$ cat config.mk
export PLATFORM = ihp-sg13g2
export DESIGN_NAME = solution_uart_tx
export DESIGN_NICKNAME = d
export VERILOG_FILES = /design/src/rtl/rc4_pkg.sv /design/src/rtl/uart_tx_serializer.sv /design/src/rtl/solution_uart_tx.sv
export SDC_FILE = /design/constraint.sdc
export NUM_CORES = 1
export LEC_CHECK = 0
export BUFFER_PORTS_ARGS = -buffer_cell sg13g2_buf_4
export CAP_MARGIN = 20
export CORE_AREA = 30 30 123 144
export CTS_CLUSTER_SIZE = 7
export DETAILED_ROUTE_END_ITERATION = 8
export DIE_AREA = 0 0 153 174
export GPL_ROUTABILITY_DRIVEN = 0
export PLACE_DENSITY = 0.81
export SLEW_MARGIN = 20
export SYNTH_ARGS = -nofsm -noshare
export SYNTH_HDL_FRONTEND = slang
export SYNTH_SLANG_ARGS = --single-unit
$ cat constraint.sdc
create_clock -name clk -period 3.08 [get_ports clk]
set_input_delay 0.154 -clock clk [delete_from_list [all_inputs] [get_ports clk]]
set_output_delay 0.154 -clock clk [all_outputs]
set_load 0.03 [all_outputs]
$ cat src/rtl/rc4_pkg.sv
// Shared types and constants for the solution UART reporter: transmit FSM states,
// ASCII codes used in the report text, and a nibble-to-hex-character helper.
package rc4_pkg;

   typedef enum logic [3:0] {
      StIdle,
      StHdr,
      StKey,
      StReq,
      StRead,
      StWaitQ,
      StSend,
      StTrailer,
      StFin
   } tx_state_e;

   localparam logic [7:0] AsciiK     = 8'h4B;
   localparam logic [7:0] AsciiEq    = 8'h3D;
   localparam logic [7:0] AsciiColon = 8'h3A;
   localparam logic [7:0] AsciiN     = 8'h4E;
   localparam logic [7:0] AsciiO     = 8'h4F;
   localparam logic [7:0] AsciiE     = 8'h45;
   localparam logic [7:0] AsciiCr    = 8'h0D;
   localparam logic [7:0] AsciiLf    = 8'h0A;

   // Uppercase hex digit: '0'..'9' then 'A'..'F' ('A' = 0x37 + 10).
   function automatic logic [7:0] hex_char(input logic [3:0] nib);
      return (nib < 4'd10) ? (8'h30 + {4'h0, nib}) : (8'h37 + {4'h0, nib});
   endfunction

endpackage

$ cat src/rtl/uart_tx_serializer.sv
// UART bit timer and shift register with a load/ready handshake.
// Defining SOLUTION_TX_PARITY_EN adds an even-parity bit before the stop bit.
module uart_tx_serializer #(
   parameter int unsigned clk_div = 434
) (
   input  logic       clk_i,
   input  logic       rst_ni,
   input  logic       load_i,
   input  logic [7:0] data_i,
   output logic       ready_o,
   output logic       tx_o
);

`ifdef SOLUTION_TX_PARITY_EN
   localparam int unsigned FrameBits = 11;
`else
   localparam int unsigned FrameBits = 10;
`endif
   localparam int unsigned DivW = (clk_div > 1) ? $clog2(clk_div) : 1;
   localparam int unsigned CntW = 4;

   logic [FrameBits-1:0] frame_q, frame_d, frame_load;
   logic [DivW-1:0]      div_q, div_d;
   logic [CntW-1:0]      bit_q, bit_d;
   logic                 active_q, active_d;
   logic                 bit_end, last_bit;

`ifdef SOLUTION_TX_PARITY_EN
   assign frame_load = {1'b1, ^data_i, data_i, 1'b0};
`else
   assign frame_load = {1'b1, data_i, 1'b0};
`endif

   assign bit_end  = (div_q == DivW'(clk_div - 1));
   assign last_bit = active_q && bit_end && (bit_q == CntW'(FrameBits - 1));
   // Ready in the final stop-bit cycle so the next frame follows with no idle bit.
   assign ready_o  = !active_q || last_bit;
   assign tx_o     = active_q ? frame_q[0] : 1'b1;

   always_comb begin
      frame_d  = frame_q;
      div_d    = div_q;
      bit_d    = bit_q;
      active_d = active_q;
      if (load_i && ready_o) begin
         frame_d  = frame_load;
         div_d    = '0;
         bit_d    = '0;
         active_d = 1'b1;
      end else if (active_q) begin
         if (bit_end) begin
            div_d = '0;
            if (last_bit) begin
               active_d = 1'b0;
            end else begin
               frame_d = {1'b1, frame_q[FrameBits-1:1]};
               bit_d   = bit_q + 1'b1;
            end
         end else begin
            div_d = div_q + 1'b1;
         end
      end
   end

   always_ff @(posedge clk_i or negedge rst_ni) begin
      if (!rst_ni) begin
         frame_q  <= '1;
         div_q    <= '0;
         bit_q    <= '0;
         active_q <= 1'b0;
      end else begin
         frame_q  <= frame_d;
         div_q    <= div_d;
         bit_q    <= bit_d;
         active_q <= active_d;
      end
   end

endmodule

$ cat src/rtl/solution_uart_tx.sv
// Reports a key search result over UART: "K=<hex key>:<RAM bytes>\r\n" or "NONE\r\n".
// SOLUTION_TX_PARITY_EN (in the serializer) selects 11-bit even-parity frames.
module solution_uart_tx
   import rc4_pkg::*;
#(
   parameter int unsigned addr_width        = 5,
   parameter int unsigned data_width        = 8,
   parameter int unsigned secret_key_length = 24,
   parameter int unsigned clk_div           = 434
) (
   input  logic                         clk,
   input  logic                         reset,
   input  logic                         start,
   input  logic                         no_solution,
   input  logic [secret_key_length-1:0] secret_key,
   output logic [addr_width-1:0]        sol_ram_addr,
   input  logic [data_width-1:0]        sol_ram_q,
   output logic                         sol_ram_access_request,
   input  logic                         sol_ram_access_granted,
   output logic                         tx,
   output logic                         busy,
   output logic                         done
);

   localparam int unsigned KeyNibbles = secret_key_length / 4;

   tx_state_e             state_q, state_d;
   logic [7:0]            idx_q, idx_d;
   logic [addr_width-1:0] addr_q, addr_d;
   logic [data_width-1:0] byte_q, byte_d;
   logic                  nosol_q, nosol_d;
   logic                  ser_load, ser_ready;
   logic [7:0]            ser_data, hdr_last;
   logic [3:0]            key_nib;

   always_comb begin
      key_nib = 4'h0;
      for (int i = 0; i < KeyNibbles; i++) begin
         if (idx_q == 8'(i)) key_nib = secret_key[secret_key_length-1-4*i -: 4];
      end
   end

   always_comb begin
      state_d  = state_q;
      idx_d    = idx_q;
      addr_d   = addr_q;
      byte_d   = byte_q;
      nosol_d  = nosol_q;
      ser_load = 1'b0;
      ser_data = 8'hFF;
      hdr_last = nosol_q ? 8'd3 : 8'd1;
      case (state_q)
         StIdle: begin
            if (start) begin
               state_d = StHdr;
               idx_d   = '0;
               addr_d  = '0;
               nosol_d = no_solution;
            end
         end
         StHdr: begin
            if (nosol_q) begin
               case (idx_q[1:0])
                  2'd1:    ser_data = AsciiO;
                  2'd3:    ser_data = AsciiE;
                  default: ser_data = AsciiN;
               endcase
            end else begin
               ser_data = (idx_q == 8'd0) ? AsciiK : AsciiEq;
            end
            if (ser_ready) begin
               ser_load = 1'b1;
               if (idx_q == hdr_last) begin
                  idx_d   = '0;
                  state_d = nosol_q ? StTrailer : StKey;
               end else begin
                  idx_d = idx_q + 8'd1;
               end
            end
         end
         StKey: begin
            ser_data = (idx_q == 8'(KeyNibbles)) ? AsciiColon : hex_char(key_nib);
            if (ser_ready) begin
               ser_load = 1'b1;
               if (idx_q == 8'(KeyNibbles)) begin
                  idx_d   = '0;
                  state_d = StReq;
               end else begin
                  idx_d = idx_q + 8'd1;
               end
            end
         end
         StReq: begin
            if (sol_ram_access_granted) state_d = StRead;
         end
         StRead:  state_d = StWaitQ;
         StWaitQ: begin
            // Two cycles after the address change: synchronous RAM data is valid.
            byte_d  = sol_ram_q;
            state_d = StSend;
         end
         StSend: begin
            ser_data = byte_q;
            if (ser_ready) begin
               ser_load = 1'b1;
               addr_d   = addr_q + 1'b1;
               state_d  = (addr_d == '0) ? StTrailer : StRead;
            end
         end
         StTrailer: begin
            ser_data = (idx_q == 8'd0) ? AsciiCr : AsciiLf;
            if (idx_q == 8'd2) begin
               // LF is in flight; ready rises in its final stop-bit cycle.
               if (ser_ready) begin
                  idx_d   = '0;
                  state_d = StFin;
               end
            end else if (ser_ready) begin
               ser_load = 1'b1;
               idx_d    = idx_q + 8'd1;
            end
         end
         StFin:   state_d = StIdle;
         default: state_d = StIdle;
      endcase
   end

   always_ff @(posedge clk or negedge reset) begin
      if (!reset) begin
         state_q <= StIdle;
         idx_q   <= '0;
         addr_q  <= '0;
         byte_q  <= '0;
         nosol_q <= 1'b0;
      end else begin
         state_q <= state_d;
         idx_q   <= idx_d;
         addr_q  <= addr_d;
         byte_q  <= byte_d;
         nosol_q <= nosol_d;
      end
   end

   assign sol_ram_access_request = (state_q == StReq) || (state_q == StRead) ||
                                   (state_q == StWaitQ) || (state_q == StSend);
   assign sol_ram_addr = (sol_ram_access_request && sol_ram_access_granted) ? addr_q : '0;
   assign busy         = (state_q != StIdle) && (state_q != StFin);
   assign done         = (state_q == StFin);

   uart_tx_serializer #(
      .clk_div (clk_div)
   ) u_serializer (
      .clk_i   (clk),
      .rst_ni  (reset),
      .load_i  (ser_load),
      .data_i  (ser_data),
      .ready_o (ser_ready),
      .tx_o    (tx)
   );

endmodule

; ---- Word-level counts from Yosys, hierarchy flattened
; Index checks and enable logic that the tools add are counted.
[totals]
ff_bits = 50
out_inout_bits = 9
word_cells = 128
[classes]
addsub = 6
n_lt_le_gt_ge = 1
eq_ne = 30
mux = 58
n_reduce_logical = 24
[op_table]
columns = cell, n
row1 = $mux 4, 19
row2 = $mux 8, 9
row3 = $pmux 8 s4, 2
row4 = $mux 10, 4
row5 = $pmux 4 s8, 1
row6 = $mux 9, 3
row7 = $eq 8x3->1 const B, 3
row8 = $mux 7, 3
row9 = $eq 4x3->1 const B, 4
row10 = $eq 8x2->1 const B, 2
row11 = $mux 5, 3
row12 = $add 6x4->7 const A, 2
row13 = $ne 2x2->1 const B, 6
row14 = $pmux 5 s2, 1
row15 = $add 9x1->9 const B, 1
row16 = $eq 9x9->1 const B, 1
row17 = $reduce_and 9->1, 1
row18 = $add 8x1->8 const B, 1
row19 = $eq 4x2->1 const B, 2
row20 = $eq 4x4->1 const B, 2
row21 = $eq 8x1->1 const B, 1
row22 = $eq 8x2->1, 1
row23 = $logic_not 8->1, 1
row24 = $ne 2x1->1 const B, 4
row25 = other kinds (23), 42

; ---- Logic depth before layout (Yosys ltp)
; Gate-level depths: netlist (run 1).
[logic_depth]
depth_word = 12
depth_mapped = 9
mapped_depth_nobuf = 7

; ---- Modules after synthesis
; From an unflattened synthesis (run 1), not the netlist that was laid out.
[unflattened]
hier_cells = 411
hier_area_um2 = 6068.8
[modules_own_cells]
columns = mod, n_inst, cells_each, area_per_inst_um2
row1 = solution_uart_tx, 1, 285, 3978.7
row2 = uart_tx_serializer, 1, 126, 2090.2

; ---- Worst setup path after synthesis (run 1)
; OpenSTA, ideal clock, no wires.
[synth_timing]
kind = register -> register
from = reg u_serializer.div_q[6]
to = reg idx_q[6]
setup_ps = 125
arrival_time_ps = 1212
required_time_ps = 2955
path_slack_ps = 1743
path_stages_with_launch = 8
period_less_slack_ps = 1337
path_cell_list = dfrbpq_1 -> nand2b_1 -> nor4_2 -> a221oi_1 -> nor4_2 -> nand2_1 -> or3_1 -> a21oi_1
[synth_between]
elab_chain_len = 6
[synth_lines]
columns = item, line
row1 = "start, declared", uart_tx_serializer.sv:23  ; logic [DivW-1:0] div_q, div_d;
row2 = "start signal, assigned", uart_tx_serializer.sv:73  ; div_q <= div_d;
row3 = $eq 9x9->1 (*), uart_tx_serializer.sv:34  ; assign bit_end = (div_q == DivW'(clk_div - 1));
row4 = $logic_and 1x1->1 (*) (2 in a row), uart_tx_serializer.sv:35  ; assign last_bit = active_q && bit_end && (bit_q == CntW'(FrameBits - 1));
row5 = $logic_or 1x1->1 (*), uart_tx_serializer.sv:37  ; assign ready_o = !active_q || last_bit;
row6 = $ne 2x1->1 (no source line), n/a
row7 = $reduce_and 5->1 (no source line) (*), n/a
row8 = "end signal, assigned", solution_uart_tx.sv:137  ; idx_q <= idx_d;
row9 = "end, declared", solution_uart_tx.sv:28  ; logic [7:0] idx_q, idx_d;
; Mark *: on every way between the ends. The rest lies on a longest branch, timed or not.
; A chain may end at the register's enable or synchronous reset.

; ---- Worst setup path after layout (run 1)
[layout_timing]
from = reg state_q[3]
to = reg u_serializer.frame_q[1]
[layout_between]
elab_chain_len = 6
[layout_lines]
columns = item, line
row1 = "start, declared", solution_uart_tx.sv:27  ; tx_state_e state_q, state_d;
row2 = "start signal, assigned", solution_uart_tx.sv:130  ; state_q <= StIdle;
row3 = "start signal, assigned", solution_uart_tx.sv:136  ; state_q <= state_d;
row4 = $eq 4x3->1 (tied with other cells), solution_uart_tx.sv:52  ; case (state_q)
row5 = $reduce_or 3->1 (no source line), n/a
row6 = $pmux 1 s2, solution_uart_tx.sv:52
row7 = $logic_and 1x1->1, uart_tx_serializer.sv:45  ; if (load_i && ready_o) begin
row8 = $ne 2x2->1 (no source line) or $reduce_bool 2->1 (tied branches), n/a
row9 = $reduce_and 3->1 (no source line), n/a
row10 = "end signal, assigned", uart_tx_serializer.sv:72  ; frame_q <= frame_d;
row11 = "end, declared", uart_tx_serializer.sv:22  ; logic [FrameBits-1:0] frame_q, frame_d, frame_load;
; Several ways; a longest one is shown, not always the timed one.

==> summary by stage, run 1 <==
Layout
Fill cells in the final layout number 562. The count of nets after finishing is about 480. Once layout is complete, the utilization of the core stands at 0.623. The layout cell share with drive strength beyond 1 is 0.138.

The growth of design area from synthesis to finish is 15.0%. 0 antenna diodes ended up in the layout.

Global route
In the global route stage, Metal3 resource usage came out at 0.0755. The Metal2 track demand over resource in global routing is 0.172. The routing usage on Metal4 is 0.000168. The first global-routing pass estimated 18300 um of wire. The most utilized layer in the global route result is Metal2. In the global route stage, overall resource usage came out at 0.0591.

Summed over all layers, the global routing overflow is 0. The pin count of the biggest net entering global routing is 9. The initial antenna violation count is 0. The number of global-route vias before repair was 2867.

Critical path
STA classifies the critical path startpoint as a flip-flop. The required time of the worst setup path is about 3200 ps. The minimum setup slack among reg-to-reg paths is 1180 ps. The depth of the worst register-to-register path is 8.

The highest fanout seen on the critical path is 8. The worst setup path is captured at a flip-flop. Data on the critical path arrives at its endpoint at about 2000 ps. The class of the most critical setup path is reg2reg.

Timing
For the final database, setup skew stands at 6.73 ps. The final hold violation count is 0. Setup repair after global routing left no endpoint under its margin.

The worst max-slew margin expressed relative to the limit is 0.802. Based on the critical path, the design can be clocked at up to 526 MHz. The transition time of the tightest slew-check pin is about 500 ps.

The share of the clock period used by the worst path after layout is 0.618. The max-fanout violation count was 0. The smallest clock period supported by the final layout is computed as 1900 ps. The post-layout worst setup margin is 1180 ps.

The final setup violation count is 0. The count of pins over their slew limit is 0. The sum of negative setup slack is 0 ps.

CTS
No sink is reached through more buffers than the 2 on the longest clock path. The CTS tree is done. In this run, post-CTS hold repair placed 0 buffers. The clock net sink count is 49. The number of setup buffers added after CTS is 0.

The register clock-pin slew on the reported worst setup and hold paths is approximately 50 ps. The total CTS buffers is 9. The clock reaches the later pin of the worst-skew pair after between 200 and 250 ps. The root buffer cell is sg13g2_buf_4. The total number of H-tree levels is 3. Once the clock tree was built, the resizer swapped 0 gates to a different size.

Detailed routing
Wires add up to 11600 um. In this run the remaining antenna-violating nets after routing total 0. The pre-antenna-repair detailed-routing pass consisted of 4 iterations. The routed wirelength normalized by instance count is roughly 26 um.

The final route contains 2945 vias. The DRC violation total after the first TritonRoute iteration is 169. Dividing the detail-routed via count by the number of cells gives 6.56. In the routed design, unresolved DRC markers number 0.

Synthesis
Synthesis produced 382 cells. After synthesis, the netlist uses 34 different library cells. Of the total synthesized cell area, the portion taken by XOR and XNOR cells is 0.0306. In this run the mean area of a mapped cell was 14.9 um^2. The area fraction in and, or, nand and nor cells after synthesis is 0.269. The portion of synthesized area spent on multiplexers is 0.0705. The total of warnings raised by yosys is 1. Synthesis produced a netlist with a net count of 419. The cell area after technology mapping is about 5700 um^2. The share of the Yosys chip area taken by registers is 0.422. The count of state elements after synthesis is 49. The main combinational cell family by area after synthesis is simple AND/OR/NAND/NOR gates. The post-synthesis compound-gate area fraction is 0.165.

Floorplanning
The die is 174 um tall. The number of well taps is 0. The starting utilization of the core area is 0.542. The number of top-level pins is 46. The die is 153 um wide. The floorplan step defined a die boundary enclosing 26600 um^2. The core region area is 10500 um^2. The count of standard-cell rows is 30.

Flow run
The number of max-cap violations is 0.

Pwr
Summed over all cells, the static leakage comes to between 200 and 300 nW. The power density over cell area is around 360 nW/um^2. The largest voltage drop on the vdd net is ~0.0028 V.

Min path
The depth of the worst hold-timing path is 2. The type of the most critical hold path is in2reg.

Run status
The run finished with clean final reports.

Placement
OpenSTA, run right after detailed placement, puts the worst setup slack at 1230 ps. The number of buffers inserted by port buffering is 45. Detailed placement ended at an HPWL of 9490 um.
-- registers in the layout, summed over array words and instances (netlist names) --
name	flops
idx_q	8
u_serializer.div_q	9
state_q	4
nosol_q	1
addr_q	5
u_serializer.active_q	1
u_serializer.frame_q	9
byte_q	8
u_serializer.bit_q	4
-- cell usage in the layout, fill, tap and decap left out, drive strengths merged, types with 14 or more instances in the layout --
| master | Yosys | final |
|---|---|---|
| a21oi | 27 | 27 |
| mux2 | 20 | 20 |
| o21ai | 34 | 34 |
| nor2 | 39 | 39 |
| a22oi | 17 | 17 |
| inv | 21 | 28 |
| dfrbpq | 49 | 49 |
| buf | 16 | 76 |
| nand2 | 30 | 30 |
| nor3 | 14 | 14 |
| nand2b | 15 | 15 |
| and2 | 18 | 18 |
-- power breakdown --
group          internal (mW)  switching [mW]
combinational          0.395           0.473
sequential              1.13           0.103
clock                  0.115           0.141
total                   1.64           0.717
-- stage by stage --
step | hold WS, ps | total power, mW | cell area [um^2] | instances
after floorplan | 251 | 1.87 | 5690 | 382
after global placement | 299 | 2.07 | 6370 | 433
after detailed placement | 309 | 2.10 | 6370 | 433
after CTS | 102 | 2.36 | 6540 | 449
after global routing | 91.3 | 2.49 | 6540 | 449
final | 111 | 2.35 | 6540 | 449
-- critical path, stage by stage (launching register included) --
cell	delay (ps)
sg13g2_dfrbpq_1	260
sg13g2_nor2_1	150
sg13g2_nor2b_1	300
sg13g2_a221oi_1	230
sg13g2_nor2_1	320
sg13g2_buf_1	210
sg13g2_nand2b_1	100
sg13g2_nand3b_1	110
sg13g2_o21ai_1	100
-- routing by layer --
layer / share of wire / vias to the layer above / wire length (um)
Metal5: 0 / - / 0
Metal4: 0.059 / 0 / 689
Metal3: 0.37 / 113 / 4240
Metal2: 0.58 / 1329 / 6680
Metal1: - / 1503 / -
-- Yosys cell counts --
library cell     instances  area [um^2]
sg13g2_and3_1            3         38.1
sg13g2_nand2_1          30          218
sg13g2_nor3_1           13          118
sg13g2_nor4_1            4         43.5
sg13g2_nor2_1           39          283
sg13g2_nand4_1           5         54.4
sg13g2_a21oi_1          25          227
sg13g2_nand2b_2          1         14.5
sg13g2_nand3_1          13          118
sg13g2_mux2_1           20          363
sg13g2_nor2b_1          11         99.8
sg13g2_a221oi_1          6         87.1
sg13g2_a22oi_1          17          184
sg13g2_buf_1            11         79.8
sg13g2_inv_1            21          114
sg13g2_buf_2             4         36.3
sg13g2_and3_2            1         12.7
sg13g2_or2_1             7         63.5
sg13g2_xor2_1            6         87.1
sg13g2_nor2b_2           1         12.7
sg13g2_buf_4             1         14.5
sg13g2_a21o_1            8          102
sg13g2_nor3_2            1         16.3
sg13g2_nor4_2            2         43.5
sg13g2_a21oi_2           2         29.0
sg13g2_xnor2_1           6         87.1
sg13g2_and2_1           18          163
sg13g2_or4_1             2         29.0
sg13g2_dfrbpq_1         49         2400
sg13g2_nand2b_1         14          127
sg13g2_o21ai_1          34          308
sg13g2_or3_1             3         38.1
sg13g2_mux4_1            1         38.1
sg13g2_nand3b_1          3         38.1
-- cell families after synthesis --
| logic type | count (synthesis) |
|---|---|
| simple gates | 171 |
| compound gates | 92 |
| flops | 49 |
| xor+xnor | 12 |
| mux | 21 |
| buf+inv | 37 |
-- layout make-up --
class | count | area (um^2) | area share
multi-input cells | 296 | 3040 | 0.465
flip-flops and latches | 49 | 2400 | 0.367
repair buffers | 67 | 813 | 0.124
clock buffers | 9 | 131 | 0.0200
inverters | 21 | 114 | 0.0175
clock inverters | 7 | 38.1 | 0.00583
-- worst paths after layout --
| kind | start | endpoint |
|---|---|---|
| min in group asynchronous | reset | u_serializer.frame_q[3]$_DFFE_PN1P_ |
| max | state_q[3]$_DFFE_PN0P_ | u_serializer.frame_q[1]$_DFFE_PN1P_ |
| min | sol_ram_q[5] | byte_q[5]$_DFFE_PN0P_ |
| max reg2reg | state_q[3]$_DFFE_PN0P_ | u_serializer.frame_q[1]$_DFFE_PN1P_ |
| min reg2reg | byte_q[4]$_DFFE_PN0P_ | byte_q[4]$_DFFE_PN0P_ |
| max in group asynchronous | reset | addr_q[0]$_DFFE_PN0P_ |
(Power assumes the default switching activity.)
==> inputs of run 2 (changes only) <==
Clock period 3.08 ns to 2 ns, I/O delays scaled along.
==> summary by stage, run 2 (same netlist as run 1, synthesis figures left out) <==
Floorplanning
The x dimension of the die is 153 um (unchanged). The number of well taps was 0 (unchanged). The core region area came to 10500 um^2 (unchanged).

The height of the die was 174 um (unchanged). The starting utilization of the core area is 0.542 (unchanged). The number of top-level pins is 46 (unchanged). The overall die area is 26600 um^2 (unchanged). The count of standard-cell rows is 30 (unchanged).

CTS
The total number of H-tree levels is 3 (unchanged). The number of hold buffers added after cts was 0 (unchanged). The number of gates resized after CTS is 0 (unchanged). The total CTS buffers is 9 (unchanged).

The number of buffers on the longest clock path came to 2 (unchanged). The clock latency of the later-clocked register in the worst-skew pair is 240 ps (about the same). The CTS tree is done. The register clock-pin slew on the reported worst setup and hold paths is 50 ps (about the same). The number of buffers inserted by post-CTS setup repair is 0 (unchanged).

The clock net sink count is 49 (unchanged). The root buffer cell chosen for the clock tree is sg13g2_buf_4.

Timing
The largest clock skew in the final design was 8.83 ps (+2.11 ps). The max-fanout violation count is 0 (unchanged). The share of the clock period used by the worst path after layout is 0.842 (+0.224). The final setup violation count is 0 (unchanged). The final hold violation count is 0 (unchanged). The worst max-slew margin expressed relative to the limit was 0.809 (+0.00709).

The maximum frequency from static timing analysis came to 594 MHz (+13%). The sum of negative setup slack came to 0 ps (unchanged). The count of pins over their slew limit is 0 (unchanged). The minimum clock period after layout is 1680 ps (-219 ps).

The post-layout worst setup margin is 317 ps (-861 ps). Setup repair after global routing left no endpoint under its margin. The transition time of the tightest slew-check pin is 478 ps (-17.8 ps).

Pwr
The internal power component is 2.52 mW (+54%). The power density over cell area is 554 nW/um^2 (+54%). The switching part of the total is 0.304 (about the same). The combinational share of power was 0.365 (-0.004). The fraction of power consumed by the clock network came to 0.110 (about the same). The total leakage power was 280 nW (-0.61%). The largest voltage drop on the vdd net is 0.0102 V (+270%). The net switching power of the design was 1.11 mW (+54%). The sequential power share is 0.525 (+0.002). The total power is 3.63 mW (+54%).

Detailed routing
The DRC violation total after the first TritonRoute iteration came to 163 (-3.6%). The routed via count was 2922 (-0.78%). The total length of routed Metal4 wires is 546 um (-21%).

The total wire length is 11400 um (-2.1%). The number of design rule violations left after detail routing is 0 (unchanged). The number of detailed-route iterations in the first pass is 5 (+1). The vias per cell is 6.49 (-1.0%).

The routed wirelength normalized by instance count is 25.2 um (-2.3%). The residual antenna-violating net count after detailed routing is 0 (unchanged). The post-route Metal2 wirelength is 6520 um (-2.4%). The wire length on Metal3 is 4300 um (+1.4%).

Critical path
The class of the most critical setup path is reg2reg. The endpoint class of the critical path is a flip-flop. The highest fanout seen on the critical path was 7 (-1).

STA classifies the critical path startpoint as a flip-flop. The required time of the worst setup path was 2120 ps (-1060 ps). The arrival time at the worst endpoint is 1800 ps (-200 ps).

Global route
The global-route total usage across every layer came to 0.0594 (+0.000331). The pin count of the biggest net entering global routing is 9 (unchanged). The number of global-route vias before repair came to 2922 (+1.9%). The total grt overflow is 0 (unchanged). The initial antenna violation count was 0 (unchanged).

The global-route wire length before repair is 18600 um (+1.5%).

Layout
The count of nets after finishing came to 482 (+0.21%). In the layout the commonest cells are 54 x sg13g2_buf_4, 49 x sg13g2_dfrbpq_1, 39 x sg13g2_nor2_1. Leaving out fill and tap cells, the most frequent cell in the layout is sg13g2_buf_4. The largest registers in the layout are u_serializer.div_q (9), u_serializer.frame_q (9). Compared with the post-synthesis result, the final layout area differs by 15.1%. The layout cell share with drive strength beyond 1 is 0.142 (+0.00414). The antenna diode instance count is 0 (unchanged). The final-layout fill cell count is 569 (+1.2%).

Min path
The worst hold path belongs to the class in2reg.

Placement
The number of buffers inserted by port buffering is 45 (unchanged). The detailed placement HPWL is 9130 um (-3.8%). The setup slack after placement is 352 ps (-874 ps).

Run status
The run finished with clean final reports.

Flow run
The number of max-cap violations is 0 (unchanged).
==> run 2: area by class of cell <==
class                   instances  area [um^2]  share of cell area
multi-input cells             296         3040               0.465
clock inverters                 7         38.1             0.00582
inverters                      21          114              0.0174
clock buffers                   9          131              0.0199
flip-flops and latches         49         2400               0.366
repair buffers                 68          824               0.126
==> run 2: worst paths after layout <==
path | startpoint | end | slack, ps | cells after the start
worst max register to register | idx_q[1]$_DFFE_PN0P_ | u_serializer.frame_q[0]$_DFFE_PN1P_ | 320 | 7
worst min-delay path | no_solution | nosol_q$_DFFE_PN0P_ | 50 | 2
max in group asynchronous | reset | u_serializer.frame_q[8]$_DFFE_PN1P_ | 1340 | 4
worst min register to register | u_serializer.div_q[8]$_DFFE_PN0P_ | u_serializer.div_q[8]$_DFFE_PN0P_ | 310 | 2
worst max-delay path | idx_q[1]$_DFFE_PN0P_ | u_serializer.frame_q[0]$_DFFE_PN1P_ | 320 | 7
min in group asynchronous | reset | idx_q[5]$_DFFE_PN0P_ | 70 | 1
==> run 2: critical path, stage by stage, from the launching register on <==
cell             delay (ps)
sg13g2_dfrbpq_1         250
sg13g2_nor2b_2          150
sg13g2_nand3_1          110
sg13g2_a221oi_1         440
sg13g2_nor2_1           290
sg13g2_buf_1            170
sg13g2_o21ai_1          100
sg13g2_o21ai_1           60
==> run 2: power by group through the flow <==
stage / Sequential [mW] / Clock (mW) / Combinational (mW)
global route: 1.93 / 0.445 / 1.47
global placement: 1.91 / 0 / 1.29
floorplan: 1.85 / 0 / 1.03
CTS: 1.91 / 0.414 / 1.32
finish: 1.91 / 0.399 / 1.33
detailed placement: 1.92 / 0 / 1.31
==> run 2: per-stage QoR <==
step,instances,instance area (um^2),util,hold WS (ps)
finish,450,6550,0.624,53.3
global route,450,6550,0.624,27.0
CTS,450,6550,0.624,38.0
detailed placement,434,6380,0.608,297
global placement,434,6380,0.608,290
floorplan,382,5690,-,197
==> run 2: per-layer routing <==
metal   track usage  part of all wire
Metal2        0.168              0.57
Metal3       0.0798              0.38
Metal4     0.000673             0.048
Metal5            0                 0
